==> config.mk <==
export PLATFORM = asap7
export DESIGN_NAME = fetch_ctrl
export DESIGN_NICKNAME = d
export VERILOG_FILES = /design/src/rtl/fetch_ctrl.sv
export SDC_FILE = /design/constraint.sdc
export NUM_CORES = 1
export LEC_CHECK = 0
export ABC_CLOCK_PERIOD_IN_PS = 320
export BUFFER_PORTS_ARGS = -buffer_cell BUFx3_ASAP7_75t_R
export CAP_MARGIN = 20
export CORE_MARGIN = 1
export CORE_UTILIZATION = 50
export CORNER = TC
export CTS_BUF_LIST = BUFx4_ASAP7_75t_R BUFx8_ASAP7_75t_R
export CTS_CLUSTER_DIAMETER = 25
export DETAILED_ROUTE_END_ITERATION = 8
export PLACE_DENSITY = 0.8
export SLEW_MARGIN = 20
export SYNTH_ARGS = -nofsm -noshare
export SYNTH_HDL_FRONTEND = slang
export SYNTH_SLANG_ARGS = --single-unit
==> constraint.sdc <==
# times in ps, capacitances in fF
create_clock -name clk -period 320 [get_ports clk]
set_input_delay 16 -clock clk [delete_from_list [all_inputs] [get_ports clk]]
set_output_delay 16 -clock clk [all_outputs]
set_load 2 [all_outputs]
==> src/rtl/fetch_ctrl.sv <==
// Instruction-fetch sequencing controller: owns the PC, runs a single-outstanding
// req/addr_ok/data_ok fetch and presents a registered packet to decode.
//
// state  | meaning
// IDLE   | just out of reset, no request yet
// REQ    | request presented at pc (or misaligned pc being turned into an error packet)
// WAIT   | request accepted, waiting for read data
// OUT    | packet valid toward decode, held while stalled
module fetch_ctrl #(
    parameter int                 ADDR_W   = 32,
    parameter logic [ADDR_W-1:0]  RESET_PC = 32'hBFC0_0000
) (
    input  logic              clk,
    input  logic              reset,
    input  logic              stall,
    input  logic              jump,
    input  logic [ADDR_W-1:0] pc_jump,
    input  logic              jump_reg,
    input  logic [ADDR_W-1:0] pc_jump_reg,
    input  logic              branch,
    input  logic [ADDR_W-1:0] pc_branch,
    input  logic              exc,
    input  logic [ADDR_W-1:0] pc_exc,
    output logic              inst_req,
    output logic [ADDR_W-1:0] inst_addr,
    input  logic              inst_addr_ok,
    input  logic              inst_data_ok,
    input  logic [31:0]       inst_rdata,
    output logic              if_valid,
    output logic [ADDR_W-1:0] if_pc,
    output logic [ADDR_W-1:0] if_pc_plus4,
    output logic [31:0]       if_inst,
    output logic              if_adel
);

    typedef enum logic [1:0] {
        S_IDLE,
        S_REQ,
        S_WAIT,
        S_OUT
    } state_t;

    state_t            state_q, state_d;
    logic [ADDR_W-1:0] pc_q, pc_d;
    logic [ADDR_W-1:0] pending_pc_q, pending_pc_d;
    logic              pending_q, pending_d;
    logic              redirect;
    logic [ADDR_W-1:0] redirect_pc;
    logic [ADDR_W-1:0] pc_plus4;
    logic              capture;
    logic              capture_adel;

    logic [ADDR_W-1:0] if_pc_q, if_pc_plus4_q;
    logic [31:0]       if_inst_q;
    logic              if_adel_q;

    assign redirect = exc | branch | jump_reg | jump;
    assign pc_plus4 = pc_q + ADDR_W'(4);

    always_comb begin
        redirect_pc = pc_jump;
        if (exc)
            redirect_pc = pc_exc;
        else if (branch)
            redirect_pc = pc_branch;
        else if (jump_reg)
            redirect_pc = pc_jump_reg;
    end

    always_comb begin
        state_d      = state_q;
        pc_d         = pc_q;
        pending_d    = pending_q;
        pending_pc_d = pending_pc_q;
        capture      = 1'b0;
        capture_adel = 1'b0;
        inst_req     = 1'b0;

        case (state_q)
            S_IDLE: begin
                state_d = S_REQ;
            end

            S_REQ: begin
                if (pc_q[1:0] != 2'b00) begin
                    // A redirect supersedes the error packet for this pc.
                    if (redirect) begin
                        pc_d      = redirect_pc;
                        pending_d = 1'b0;
                    end else if (pending_q) begin
                        pc_d      = pending_pc_q;
                        pending_d = 1'b0;
                    end else begin
                        capture      = 1'b1;
                        capture_adel = 1'b1;
                        state_d      = S_OUT;
                    end
                end else begin
                    inst_req = 1'b1;
                    if (redirect) begin
                        pending_d    = 1'b1;
                        pending_pc_d = redirect_pc;
                    end
                    if (inst_addr_ok)
                        state_d = S_WAIT;
                end
            end

            S_WAIT: begin
                if (inst_data_ok) begin
                    if (redirect) begin
                        pc_d      = redirect_pc;
                        pending_d = 1'b0;
                        state_d   = S_REQ;
                    end else if (pending_q) begin
                        pc_d      = pending_pc_q;
                        pending_d = 1'b0;
                        state_d   = S_REQ;
                    end else begin
                        capture = 1'b1;
                        state_d = S_OUT;
                    end
                end else if (redirect) begin
                    pending_d    = 1'b1;
                    pending_pc_d = redirect_pc;
                end
            end

            S_OUT: begin
                if (redirect) begin
                    pc_d    = redirect_pc;
                    state_d = S_REQ;
                end else if (!stall) begin
                    pc_d    = pc_plus4;
                    state_d = S_REQ;
                end
            end

            default: begin
                state_d = S_IDLE;
            end
        endcase
    end

    always_ff @(posedge clk or negedge reset) begin
        if (!reset) begin
            state_q      <= S_IDLE;
            pc_q         <= RESET_PC;
            pending_q    <= 1'b0;
            pending_pc_q <= RESET_PC;
        end else begin
            state_q      <= state_d;
            pc_q         <= pc_d;
            pending_q    <= pending_d;
            pending_pc_q <= pending_pc_d;
        end
    end

    always_ff @(posedge clk or negedge reset) begin
        if (!reset) begin
            if_pc_q       <= RESET_PC;
            if_pc_plus4_q <= RESET_PC + ADDR_W'(4);
            if_inst_q     <= 32'h0;
            if_adel_q     <= 1'b0;
        end else if (capture) begin
            if_pc_q       <= pc_q;
            if_pc_plus4_q <= pc_plus4;
            if_inst_q     <= capture_adel ? 32'h0 : inst_rdata;
            if_adel_q     <= capture_adel;
        end
    end

    assign inst_addr   = pc_q;
    assign if_valid    = (state_q == S_OUT);
    assign if_pc       = if_pc_q;
    assign if_pc_plus4 = if_pc_plus4_q;
    assign if_inst     = if_inst_q;
    assign if_adel     = if_adel_q;

endmodule

==> impl_results.md, run 1 <==
* Gpl congestion at 0.5685
* Top delay family on crit path: simple AND/OR/NAND/NOR gates
* Slowest Stage Delay on Critical Path at 63 ps
* I/O pins at 300
* Die Width at 18.69 um
* Crit. End Element: register
* Routed Antenna Nets at 0
* Combinational Power Share at a little under three fifths
* First-pass GRT wire length at 5787 um
* Nets@finish at 1898
* Status: finished with violations
* Tot GR Track Use at 12.92%
* Clock sink total at 162
* Number of inserted diodes at 0
* Largest cells by area after synthesis: DFFASRHQNx1 44%, OA21x2 6.4%, INVx1 6.2%, AO21x1 6.0%, NAND2x1 5.3%
* Bufs and invs on worst path at 2
* R2R Path Start: inst_addr[2]$_DFFE_PN0P_
* P_int at 2.176 mW
* Crit path top cell by count: OR5x1
* Grt total ovfl at 0
* Count of final hold-check violations at 0
* Via/cell ratio at 6.697
* Slew margin rel. at 30.37%
* Routed vias at 12480
* Peak supply drop at approximately 10000 uV
* Setup TNS at -784.9 ps
* CTS tree: built
* Post-Syn Instances at 1060
* Worst skew pair latency at 81 ps
* Top post-synthesis cells by count: 198 x INVx1, 162 x DFFASRHQNx1, 95 x AO21x1
* Cell Area, Synth at 139.2 um2
* Actual slew at the worst max-slew pin at 222.8 ps
* Dominant synthesized flop cell: DFFASRHQNx1
* Layout cell share with drive strength beyond 1 at 47.13%
* DRT Pass-1 Iters at 6
* Power per cell area at 18070 mW/mm2
* Warnings, synthesis at 1
* Ys async rst share at 100.0%
* WHS at 1.670 ps
* Flop pwr share at between 30% and 40%
* Failing checks: setup timing
* Largest area contributor in the netlist: DFFASRHQNx1
* Clock transition at path regs at 19 ps
* Yosys cell types at 34
* Cts bufs inserted at 17
* Worst Clk Skew at between 5 and 6 ps
* Clock Root Buffer: BUFx4
* Startpoint types: register
* Count leader, synth: INVx1
* Worst EP required at about 380 ps
* Initial core utilization at between 50% and 60%
* Final Slew Violations at 0
* Leak at between 150 and 200 nW
* Largest net degree at the start of global routing at between 50 and 60
* Worst min path class: in -> reg
* Vias in the first global route at between 10000 and 15000
* I/O Buffers at approximately 300
* Final setup vio count at 32
* # rows at 61
* Yosys reg bits at 162
* First DRT Iteration DRCs at 281
* WL final at 3751 um
* Crit path cell chain: OR5x1 > OR5x1 > BUFx6f > BUFx3 > OR3x2 > OR3x1 > XNOR2x1 > AO21x2
* Minimum clock period at 362.5 ps
* Hold depth at 5
* Post-synthesis area per instance at 0.1314 um2
* Register-to-register setup slack at -43 ps
* Worst hold endpoint: pending_pc_q[21]$_DFFE_PN0P_
* Area grow syn2layout at 42.09%
* Fmax achieved at ~2.8 GHz
* H-tree levels at 4
* Reg2Reg Depth at 8
* Worst Path Arrival at around 420 ps
* Worst Path Max Fanout at 7
* Switching Fraction at between 30% and 40%
* Post-synthesis sequential area ratio at 44.10%
* MaxCap Viol Count at 0
* Routed len/inst at 2.012 um
* RSZ-0062 raised after global routing: yes
* HPWL after detailed placement at around 2700 um
* CTS max path bufs at 2
* Slowest-stage cell, CP: DFFASRHQNx1
* RR Endpoint: if_pc_plus4[24]$_DFFE_PN1P_
* Total Die Area at ~350 um2
* Top-area cell type share of the netlist area at 44.10%
* Clock share of power at 12.9%
* Sw power at ~1.4 mW
* DR DRC count at 0
* Worst setup margin at -42.50 ps
* HP Start: pc_branch[21]
* Crit Path Category: reg -> reg
* Die height at about 19 um
* Core ar. at 273.9 um2
* Ratio of final minimum period to clock period at 113.3%
* Fillers at 1315
repair_timing:
item / CTS / global route
gates resized for setup: 5 / 4
pin swaps: 11 / 14
gates cloned: 1 / 0
hold buffers: 179 / 2
setup buffers: 5 / 6
endpoints found under the setup margin: 22 / 66
endpoints found under the hold margin: 124 / 2
worst reg2reg max path, delay by kind of cell (launching register included):
family | cells | stage delay, ps
AND/OR/NAND/NOR | 4 | 200
buffers and inverters | 2 | 42
AO/OA/AOI/OAI | 1 | 23
flip-flops | 1 | 63
XOR/XNOR | 1 | 17
power by group through the flow:
stage / registers [mW] / clock network (mW) / logic, mW
floorplan: 1.15 / 0 / 1.28
global placement: 1.12 / 0 / 1.91
detailed placement: 1.13 / 0 / 1.94
CTS: 1.11 / 0.465 / 1.99
global route: 1.13 / 0.482 / 2.08
finish: 1.11 / 0.462 / 2.00
flip-flops by register name, indices dropped and copies added, names as in the netlist:
signal,cells
if_inst,32
if_pc,32
inst_addr,32
pending_pc_q,32
if_pc_plus4,30
state_q,2
if_adel,1
pending_q,1
cells by family after synthesis:
group	synth area share, %
buffers and inverters	10.48
AOI/OAI and AO/OA	27.23
and+or+nand+nor	16.87
xor gates and xnor gates	1.288
other	0.03141
DFF	44.10
layer usage:
layer	wire length (um)	track usage [%]
M2	1284	30.18
M3	1768	25.34
M4	581	5.607
M5	117	2.640
M6	0	0
M7	0	0
through the flow:
stage | total power, mW | util (%) | setup slack (ps) | cells | area [um2]
final | 3.575 | 72.23 | -42.50 | 1864 | 197.9
after global placement | 3.037 | 65.11 | -34.82 | 1640 | 178.4
after global routing | 3.691 | 72.23 | -50.40 | 1864 | 197.9
after detailed placement | 3.064 | 65.11 | -37.34 | 1640 | 178.4
after CTS | 3.571 | 71.93 | -40.48 | 1857 | 197.0
after floorplan | 2.425 | - | -53.84 | 1221 | 146.6
worst max path at each step:
stage	to	cells after the start	startpoint	slack, ps
floorplan	inst_addr[29]$_DFFE_PN1P_	7	inst_addr[4]$_DFFE_PN0P_	-54
CTS	if_pc_plus4[31]$_DFFE_PN1P_	8	inst_addr[6]$_DFFE_PN0P_	-40
global route	if_pc_plus4[31]$_DFFE_PN1P_	8	inst_addr[2]$_DFFE_PN0P_	-50
finish	if_pc_plus4[24]$_DFFE_PN1P_	8	inst_addr[2]$_DFFE_PN0P_	-43
detailed placement	if_pc_plus4[31]$_DFFE_PN1P_	8	inst_addr[6]$_DFFE_PN0P_	-37
global placement	if_pc_plus4[31]$_DFFE_PN1P_	8	inst_addr[6]$_DFFE_PN0P_	-35
layout by cell type, fill, tap and decap left out, types with 4 or more instances in the layout:
| cell type | count |
|---|---|
| OA22x2 | 11 |
| XNOR2x2 | 8 |
| OR2x2 | 16 |
| OR4x1 | 12 |
| AND2x2 | 47 |
| NAND2x1 | 84 |
| AO221x1 | 18 |
| NOR2x1 | 9 |
| OAI21x1 | 29 |
| TIEHIx1 | 162 |
| OR5x1 | 4 |
| BUFx8 | 17 |
| AO21x1 | 94 |
| AOI21x1 | 51 |
| OA21x2 | 87 |
| AND3x1 | 50 |
| OA222x2 | 6 |
| OR3x1 | 33 |
| BUFx6f | 16 |
| INVx6 | 4 |
| OA211x2 | 35 |
| INVx1 | 198 |
| BUFx2 | 181 |
| BUFx3 | 366 |
| DFFASRHQNx1 | 162 |
cell type report:
type	instances	area, um2	area share [%]
Clock buffer	18	3.076	1.555
Inverter	198	8.661	4.377
Tap cell	122	3.558	1.798
Sequential cell	162	61.41	31.04
Multi-Input combinational cell	621	63.60	32.14
Timing Repair Buffer	567	48.57	24.55
Tie cell	162	7.086	3.581
Clock inverter	14	1.895	0.9580
No activity file was read; power rests on OpenSTA's default activity.
==> run 2, diff against run 1 <==
--- a/config.mk
+++ b/config.mk
@@ -15,6 +15,7 @@
 export CTS_CLUSTER_DIAMETER = 25
 export DETAILED_ROUTE_END_ITERATION = 8
 export PLACE_DENSITY = 0.8
+export RECOVER_POWER = 100
 export SLEW_MARGIN = 20
 export SYNTH_ARGS = -nofsm -noshare
 export SYNTH_HDL_FRONTEND = slang
==> run 2 against run 1 <==
  * The flow still finishes with violations (setup timing)
  * Design area fell by 1.3%
  * Worst hold slack improved by 0.42 ps
  * Non-clock buffer count did not move
  * Sequential share of layout area rose by 0.40 points
  * Critical path type unchanged
==> impl_results.md, run 2 (same netlist as run 1, synthesis figures left out) <==
* Status: finished with violations
* Failing checks: setup timing
* Cts bufs inserted at 17
* Nets@finish at 1898
* Reg2Reg Depth at 8
* Routed vias at 12480
* Ratio of final minimum period to clock period at 113.1%
* Tot GR Track Use at 12.92%
* M4 WL at 570 um
* Fillers at between 1000 and 1500
* Slowest Stage Delay on Critical Path at roughly 63 ps
* Final setup vio count at 68
* Register-to-register setup slack at -42 ps
* Final Non-Filler Cells at 1864
* HPWL after detailed placement at roughly 2700 um
* Crit path top cell by count: OR5x1
* Clock transition at path regs at 20 ps
* Clock Root Buffer: BUFx4
* Initial core utilization at 50.83%
* Final Slew Violations at 0
* M2 Routed Length at 1303 um
* I/O Buffers at 299
* Layout cell share with drive strength beyond 1 at 47.07%
* CTS max path bufs at 2
* Clock sink total at between 150 and 200
* CTS tree: built
* Routed Antenna Nets at 0
* Worst Clk Skew at 5.692 ps
* Leak at 153.6 nW
* MaxCap Viol Count at 0
* Actual slew at the worst max-slew pin at 228.1 ps
* DRT Pass-1 Iters at 4
* Die Width at 18.69 um
* WHS at 2.090 ps
* Pwr Total at around 3.5 mW
* WL final at 3763 um
* Crit. End Element: register
* RSZ-0062 raised after global routing: yes
* Peak supply drop at 10170 uV
* R2R Path Start: inst_addr[2]$_DFFE_PN0P_
* Routed M3 length at 1778 um
* Worst Path Max Fanout at 7
* Gpl congestion at about 0.57
* Slew margin rel. at roughly 29%
* I/O pins at 300
* Count of final hold-check violations at 0
* Placed cell count at 1640
* Worst hold endpoint: pending_pc_q[21]$_DFFE_PN0P_
* Core ar. at between 200 and 300 um2
* Hold depth at 5
* Die height at 18.69 um
* Startpoint types: register
* H-tree levels at 4
* HP Start: pc_branch[21]
* Number of inserted diodes at 0
* DR DRC count at 0
* Worst min path class: in -> reg
* Worst EP required at 381 ps
* Worst setup margin at -42.03 ps
* Largest net degree at the start of global routing at 57
* Via/cell ratio at 6.694
* RR Endpoint: if_pc_plus4[24]$_DFFE_PN1P_
* Vias in the first global route at 11230
* First-pass GRT wire length at a little under 6000 um
* Slowest-stage cell, CP: DFFASRHQNx1
* Commonest non-fill, non-tap cells in the layout: 316 x BUFx2, 240 x BUFx3, 198 x INVx1
* Worst skew pair latency at 81 ps
* Grt total ovfl at 0
* Crit path cell chain: OR5x1 > OR5x1 > BUFx6f > BUFx3 > OR3x2 > OR3x1 > XNOR2x1 > AO21x2
* Power per cell area at around 18000 mW/mm2
* First DRT Iteration DRCs at 275
* Total Die Area at 349.2 um2
* # rows at 61
* Fmax achieved at 2.762 GHz
* Minimum clock period at 362.0 ps
* Crit Path Category: reg -> reg
* Area grow syn2layout at 40.29%
* Routed len/inst at 2.019 um
* Most common cell after layout, fill and taps aside: BUFx2
* Worst Path Arrival at 423 ps
==> run 2: changes by cell type in the layout (fill, tap and decap cells not counted) <==
| cell | delta |
|---|---|
| AO21x1 | +1 |
| BUFx5 | -1 |
| BUFx4f | +1 |
| AO21x2 | -1 |
| BUFx6f | -9 |
| BUFx3 | -126 |
| BUFx2 | +135 |
==> run 2: worst max-delay path by stage <==
stage	endpoint	slack, ps	from
4_1_cts	if_pc_plus4[31]$_DFFE_PN1P_	-40	inst_addr[6]$_DFFE_PN0P_
5_1_grt	if_pc_plus4[31]$_DFFE_PN1P_	-50	inst_addr[2]$_DFFE_PN0P_
6_report	if_pc_plus4[24]$_DFFE_PN1P_	-42	inst_addr[2]$_DFFE_PN0P_
2_1_floorplan	inst_addr[29]$_DFFE_PN1P_	-54	inst_addr[4]$_DFFE_PN0P_
3_5_place_dp	if_pc_plus4[31]$_DFFE_PN1P_	-37	inst_addr[6]$_DFFE_PN0P_
3_3_place_gp	if_pc_plus4[31]$_DFFE_PN1P_	-35	inst_addr[6]$_DFFE_PN0P_
==> run 2: per-stage QoR <==
step                area [um2]  worst slack [ps]  TNS (ps)  util (%)
floorplan                146.6            -53.84     -1129         -
global placement         178.4            -34.82    -370.0     65.11
detailed placement       178.4            -37.34    -401.8     65.11
CTS                      197.0            -40.48    -614.6     71.93
global route             195.3            -50.40     -1847     71.31
finish                   195.3            -42.03     -1049     71.31
==> run 2: timing repair <==
action / CTS / global route
pin swaps: 11 / 14
hold endpoints to repair: 124 / 2
setup buffers: 5 / 6
setup endpoints to repair: 22 / 66
gates cloned: 1 / 0
hold buffers: 179 / 2
resized for setup: 5 / 4
==> run 2: layout make-up <==
cell class	count	area, um2	area share, %
sequential	162	61.41	31.44
tap	122	3.558	1.821
inverter	198	8.661	4.433
clock inverter	14	1.895	0.9703
multi-input combinational	621	63.58	32.55
timing repair buffer	567	46.07	23.59
tie	162	7.086	3.627
clock buffer	18	3.076	1.575
==> run 2: report_power, final <==
part / leakage [nW] / internal, mW / switching [mW]
Clock: 6.05 / 0.212 / 0.251
Combinational: 120 / 0.903 / 0.997
Sequential: 27.6 / 0.971 / 0.141
==> run 2: worst max-delay path: cells and delay by family, from the launching register on <==
kind	cells	cell delay (ps)
simple gates	4	199
xor+xnor	1	16
flops	1	63
compound gates	1	23
buf+inv	2	41
==> run 2: metal layers <==
metal / part of all wire (%) / track usage (%)
M2: 35 / 30.18
M3: 47 / 25.34
M4: 15 / 5.607
M5: 2.9 / 2.640
M6: 0 / 0
M7: 0 / 0
==> run 3, diff against run 2 <==
--- a/config.mk
+++ b/config.mk
@@ -5,16 +5,17 @@
 export SDC_FILE = /design/constraint.sdc
 export NUM_CORES = 1
 export LEC_CHECK = 0
-export ABC_CLOCK_PERIOD_IN_PS = 320
+export ABC_AREA = 1
+export ABC_CLOCK_PERIOD_IN_PS = 450
 export BUFFER_PORTS_ARGS = -buffer_cell BUFx3_ASAP7_75t_R
 export CAP_MARGIN = 20
 export CORE_MARGIN = 1
-export CORE_UTILIZATION = 50
+export CORE_UTILIZATION = 61
 export CORNER = TC
 export CTS_BUF_LIST = BUFx4_ASAP7_75t_R BUFx8_ASAP7_75t_R
 export CTS_CLUSTER_DIAMETER = 25
 export DETAILED_ROUTE_END_ITERATION = 8
-export PLACE_DENSITY = 0.8
+export PLACE_DENSITY = 0.9
 export RECOVER_POWER = 100
 export SLEW_MARGIN = 20
 export SYNTH_ARGS = -nofsm -noshare
==> constraint.sdc (replaced) <==
# times in ps, capacitances in fF
create_clock -name clk -period 450 [get_ports clk]
set_input_delay 22.5 -clock clk [delete_from_list [all_inputs] [get_ports clk]]
set_output_delay 22.5 -clock clk [all_outputs]
set_load 2 [all_outputs]
==> run 3 against run 2 <==
  * The flow finishes with violations (slew limit)
  * Combinational power fell by 29%
  * Clock-buffer cell count fell by 1
  * Flip-flop and latch count did not move
  * Clock power fell by 30%
  * Area after synthesis rose by 11%
  * Sequential share of layout area fell by 1.1 points
  * Design area rose by 3.6%
  * Die area fell by 7.8%
  * Non-clock buffer count fell by 85
  * Global-route usage rose by 1.8 points
  * Core utilization rose by 10 points
  * Fmax fell by 15%
==> impl_results.md, run 3 <==
* Worst Path Arrival at 488 ps
* H-tree levels at 4
* Top-area cell type share of the netlist area at 39.59%
* Final Slew Violations at 31
* Routed Antenna Nets at 0
* Total Die Area at 322.1 um2
* Ys async rst share at 100.0%
* Core ar. at between 200 and 250 um2
* Yosys cell types at 30
* Reg2Reg Depth at 9
* Worst EP required at 511 ps
* Yosys reg bits at ~160
* Nets@finish at just under 2000
* Placed cell count at ~1700
* Die height at 17.95 um
* Post-Syn Instances at 1221
* Top post-synthesis cells by count: 230 x INVx1, 162 x DFFASRHQNx1, 158 x NAND2x1
* # rows at between 50 and 60
* Largest area contributor in the netlist: DFFASRHQNx1
* HPWL after detailed placement at roughly 2700 um
* First-pass GRT wire length at between 6000 and 7000 um
* Register-to-register setup slack at 23 ps
* Routed vias at 12810
* Crit Path Category: reg -> reg
* R2R Path Start: state_q[1]$_DFFE_PN0P_
* Startpoint types: register
* Clock sink total at about 160
* Number of inserted diodes at 0
* Via/cell ratio at about 6.6
* Commonest non-fill, non-tap cells in the layout: 300 x BUFx2, 233 x INVx1, 175 x BUFx3
* Worst Clk Skew at 6.065 ps
* WL final at 3947 um
* Vias in the first global route at about 12000
* Crit path depth at 9
* Worst min path class: in -> reg
* Bufs and invs on worst path at 3
* DR DRC count at 0
* Minimum clock period at 427.5 ps
* Failing checks: slew limit
* Actual slew at the worst max-slew pin at 329.0 ps
* Crit path top cell by count: NAND2x2
* Slowest Stage Delay on Critical Path at roughly 92 ps
* Postcts setup bufs at 0
* I/O pins at 300
* Final Non-Filler Cells at 1928
* Post-synthesis area per instance at 0.1270 um2
* Power per cell area at ~13000 mW/mm2
* Gpl congestion at 0.5653
* Cts bufs inserted at 17
* CTS tree: built
* Status: finished with violations
* DRT Pass-1 Iters at 4
* Post-synthesis sequential area ratio at 39.59%
* Worst Path Max Fanout at 88
* CTS max path bufs at 2
* Peak supply drop at 6207 uV
* WHS at 2.034 ps
* Clock Root Buffer: BUFx4
* Die Width at 17.95 um
* Layout cell share with drive strength beyond 1 at 32.95%
* Count leader, synth: INVx1
* Grt total ovfl at 0
* Ratio of final minimum period to clock period at 95.00%
* Setup TNS at 0 ps
* RSZ-0062 raised after global routing: no
* Fmax achieved at approximately 2.3 GHz
* Warnings, synthesis at 1
* Leak at roughly 140 nW
* Crit. End Element: register
* Top delay family on crit path: simple AND/OR/NAND/NOR gates
* Tot GR Track Use at between 10% and 20%
* Most common cell after layout, fill and taps aside: BUFx2
* Setup crit start: state_q[1]$_DFFE_PN0P_
* Clock transition at path regs at 21 ps
* Hold_buf cts at 159
* Critical path endpoint: if_pc_plus4[25]$_DFFE_PN1P_
* Slowest-stage cell, CP: DFFASRHQNx1
* Initial core utilization at between 60% and 70%
* Cell Area, Synth at approximately 160 um2
* Pwr Total at between 2 and 3 mW
* I/O Buffers at between 200 and 300
* Final setup vio count at 0
* Count of final hold-check violations at 0
* First DRT Iteration DRCs at between 200 and 250
* Slew margin rel. at -2.828%
* Worst skew pair latency at 80 ps
* Routed len/inst at 2.047 um
* Dominant synthesized flop cell: DFFASRHQNx1
* MaxCap Viol Count at 0
* Largest cells by area after synthesis: DFFASRHQNx1 40%, NAND2x1 8.9%, NOR2x1 8.7%, AOI21x1 8.3%, INVx1 6.5%
* Crit path cell chain: NAND2x2 > INVx1 > AND2x4 > INVx3 > NAND2x1 > NAND2x2 > BUFx10 > AO21x1 > AND2x2
* RR Endpoint: if_pc_plus4[25]$_DFFE_PN1P_
* Final Util at about four fifths
* Area grow syn2layout at 30.45%
* Largest net degree at the start of global routing at 89
run 3: cell types whose count changed in the layout (fill, tap and decap cells not counted), moves of 35 or more:
cell,delta
AND3x1,-46
AOI21x1,+60
BUFx3,-65
INVx1,+35
NAND2x1,+76
NOR2x1,+145
OA211x2,-35
OA21x2,-86
OAI22x1,+44
run 3: worst min-delay path by stage:
stage / slack, ps / to / cells after the start / startpoint
after floorplan: -4 / if_pc[22]$_DFFE_PN1P_ / 0 / reset
after global placement: 42 / if_inst[18]$_DFFE_PN0P_ / 3 / inst_rdata[18]
after detailed placement: 42 / if_inst[30]$_DFFE_PN0P_ / 3 / inst_rdata[30]
after CTS: 0.2 / pending_pc_q[14]$_DFFE_PN0P_ / 5 / pc_branch[14]
after global routing: 0.2 / pending_pc_q[6]$_DFFE_PN0P_ / 5 / pc_branch[6]
final: 2 / pending_pc_q[11]$_DFFE_PN0P_ / 5 / pc_branch[11]
run 3: layer usage:
metal | GRT usage [%] | wire length, um
M2 | 33.14 | 1227
M3 | 30.27 | 1987
M4 | 5.738 | 624
M5 | 3.185 | 106
M6 | 0 | 0
M7 | 0 | 0
run 3: per-stage QoR:
| stage | worst slack [ps] | area (um2) |
|---|---|---|
| floorplan | 136.8 | 162.2 |
| global placement | 84.91 | 186.3 |
| detailed placement | 78.11 | 186.3 |
| CTS | 74.94 | 203.5 |
| global route | 25.20 | 202.4 |
| finish | 22.51 | 202.4 |
run 3: layout make-up:
| class | instances | area, um2 |
|---|---|---|
| Timing Repair Buffer | 482 | 38.61 |
| Multi-Input combinational cell | 739 | 76.08 |
| Clock buffer | 17 | 2.901 |
| Tap cell | 116 | 3.383 |
| Clock inverter | 15 | 2.566 |
| Inverter | 235 | 10.32 |
| Tie cell | 162 | 7.086 |
| Fill cell | 1160 | 46.26 |
| Sequential cell | 162 | 61.41 |
run 3: logic make-up after synthesis:
family	Yosys count	share of synthesized area, %
compound gates	324	23.74
xor+xnor	15	1.551
buf+inv	319	11.26
flops	162	39.59
other cells	1	0.02820
simple gates	400	23.83
run 3: where the power goes:
group	switching, mW	internal [mW]	leakage (nW)
combinational	0.763	0.575	107
clock	0.180	0.144	5.79
sequential	0.186	0.713	28.2
total	1.13	1.43	141
run 3: worst min-delay path, stage by stage:
cell and delay [ps]:
BUFx3 14, AOI21x1 11, AOI21x1 10, BUFx2 19
AO21x1 20
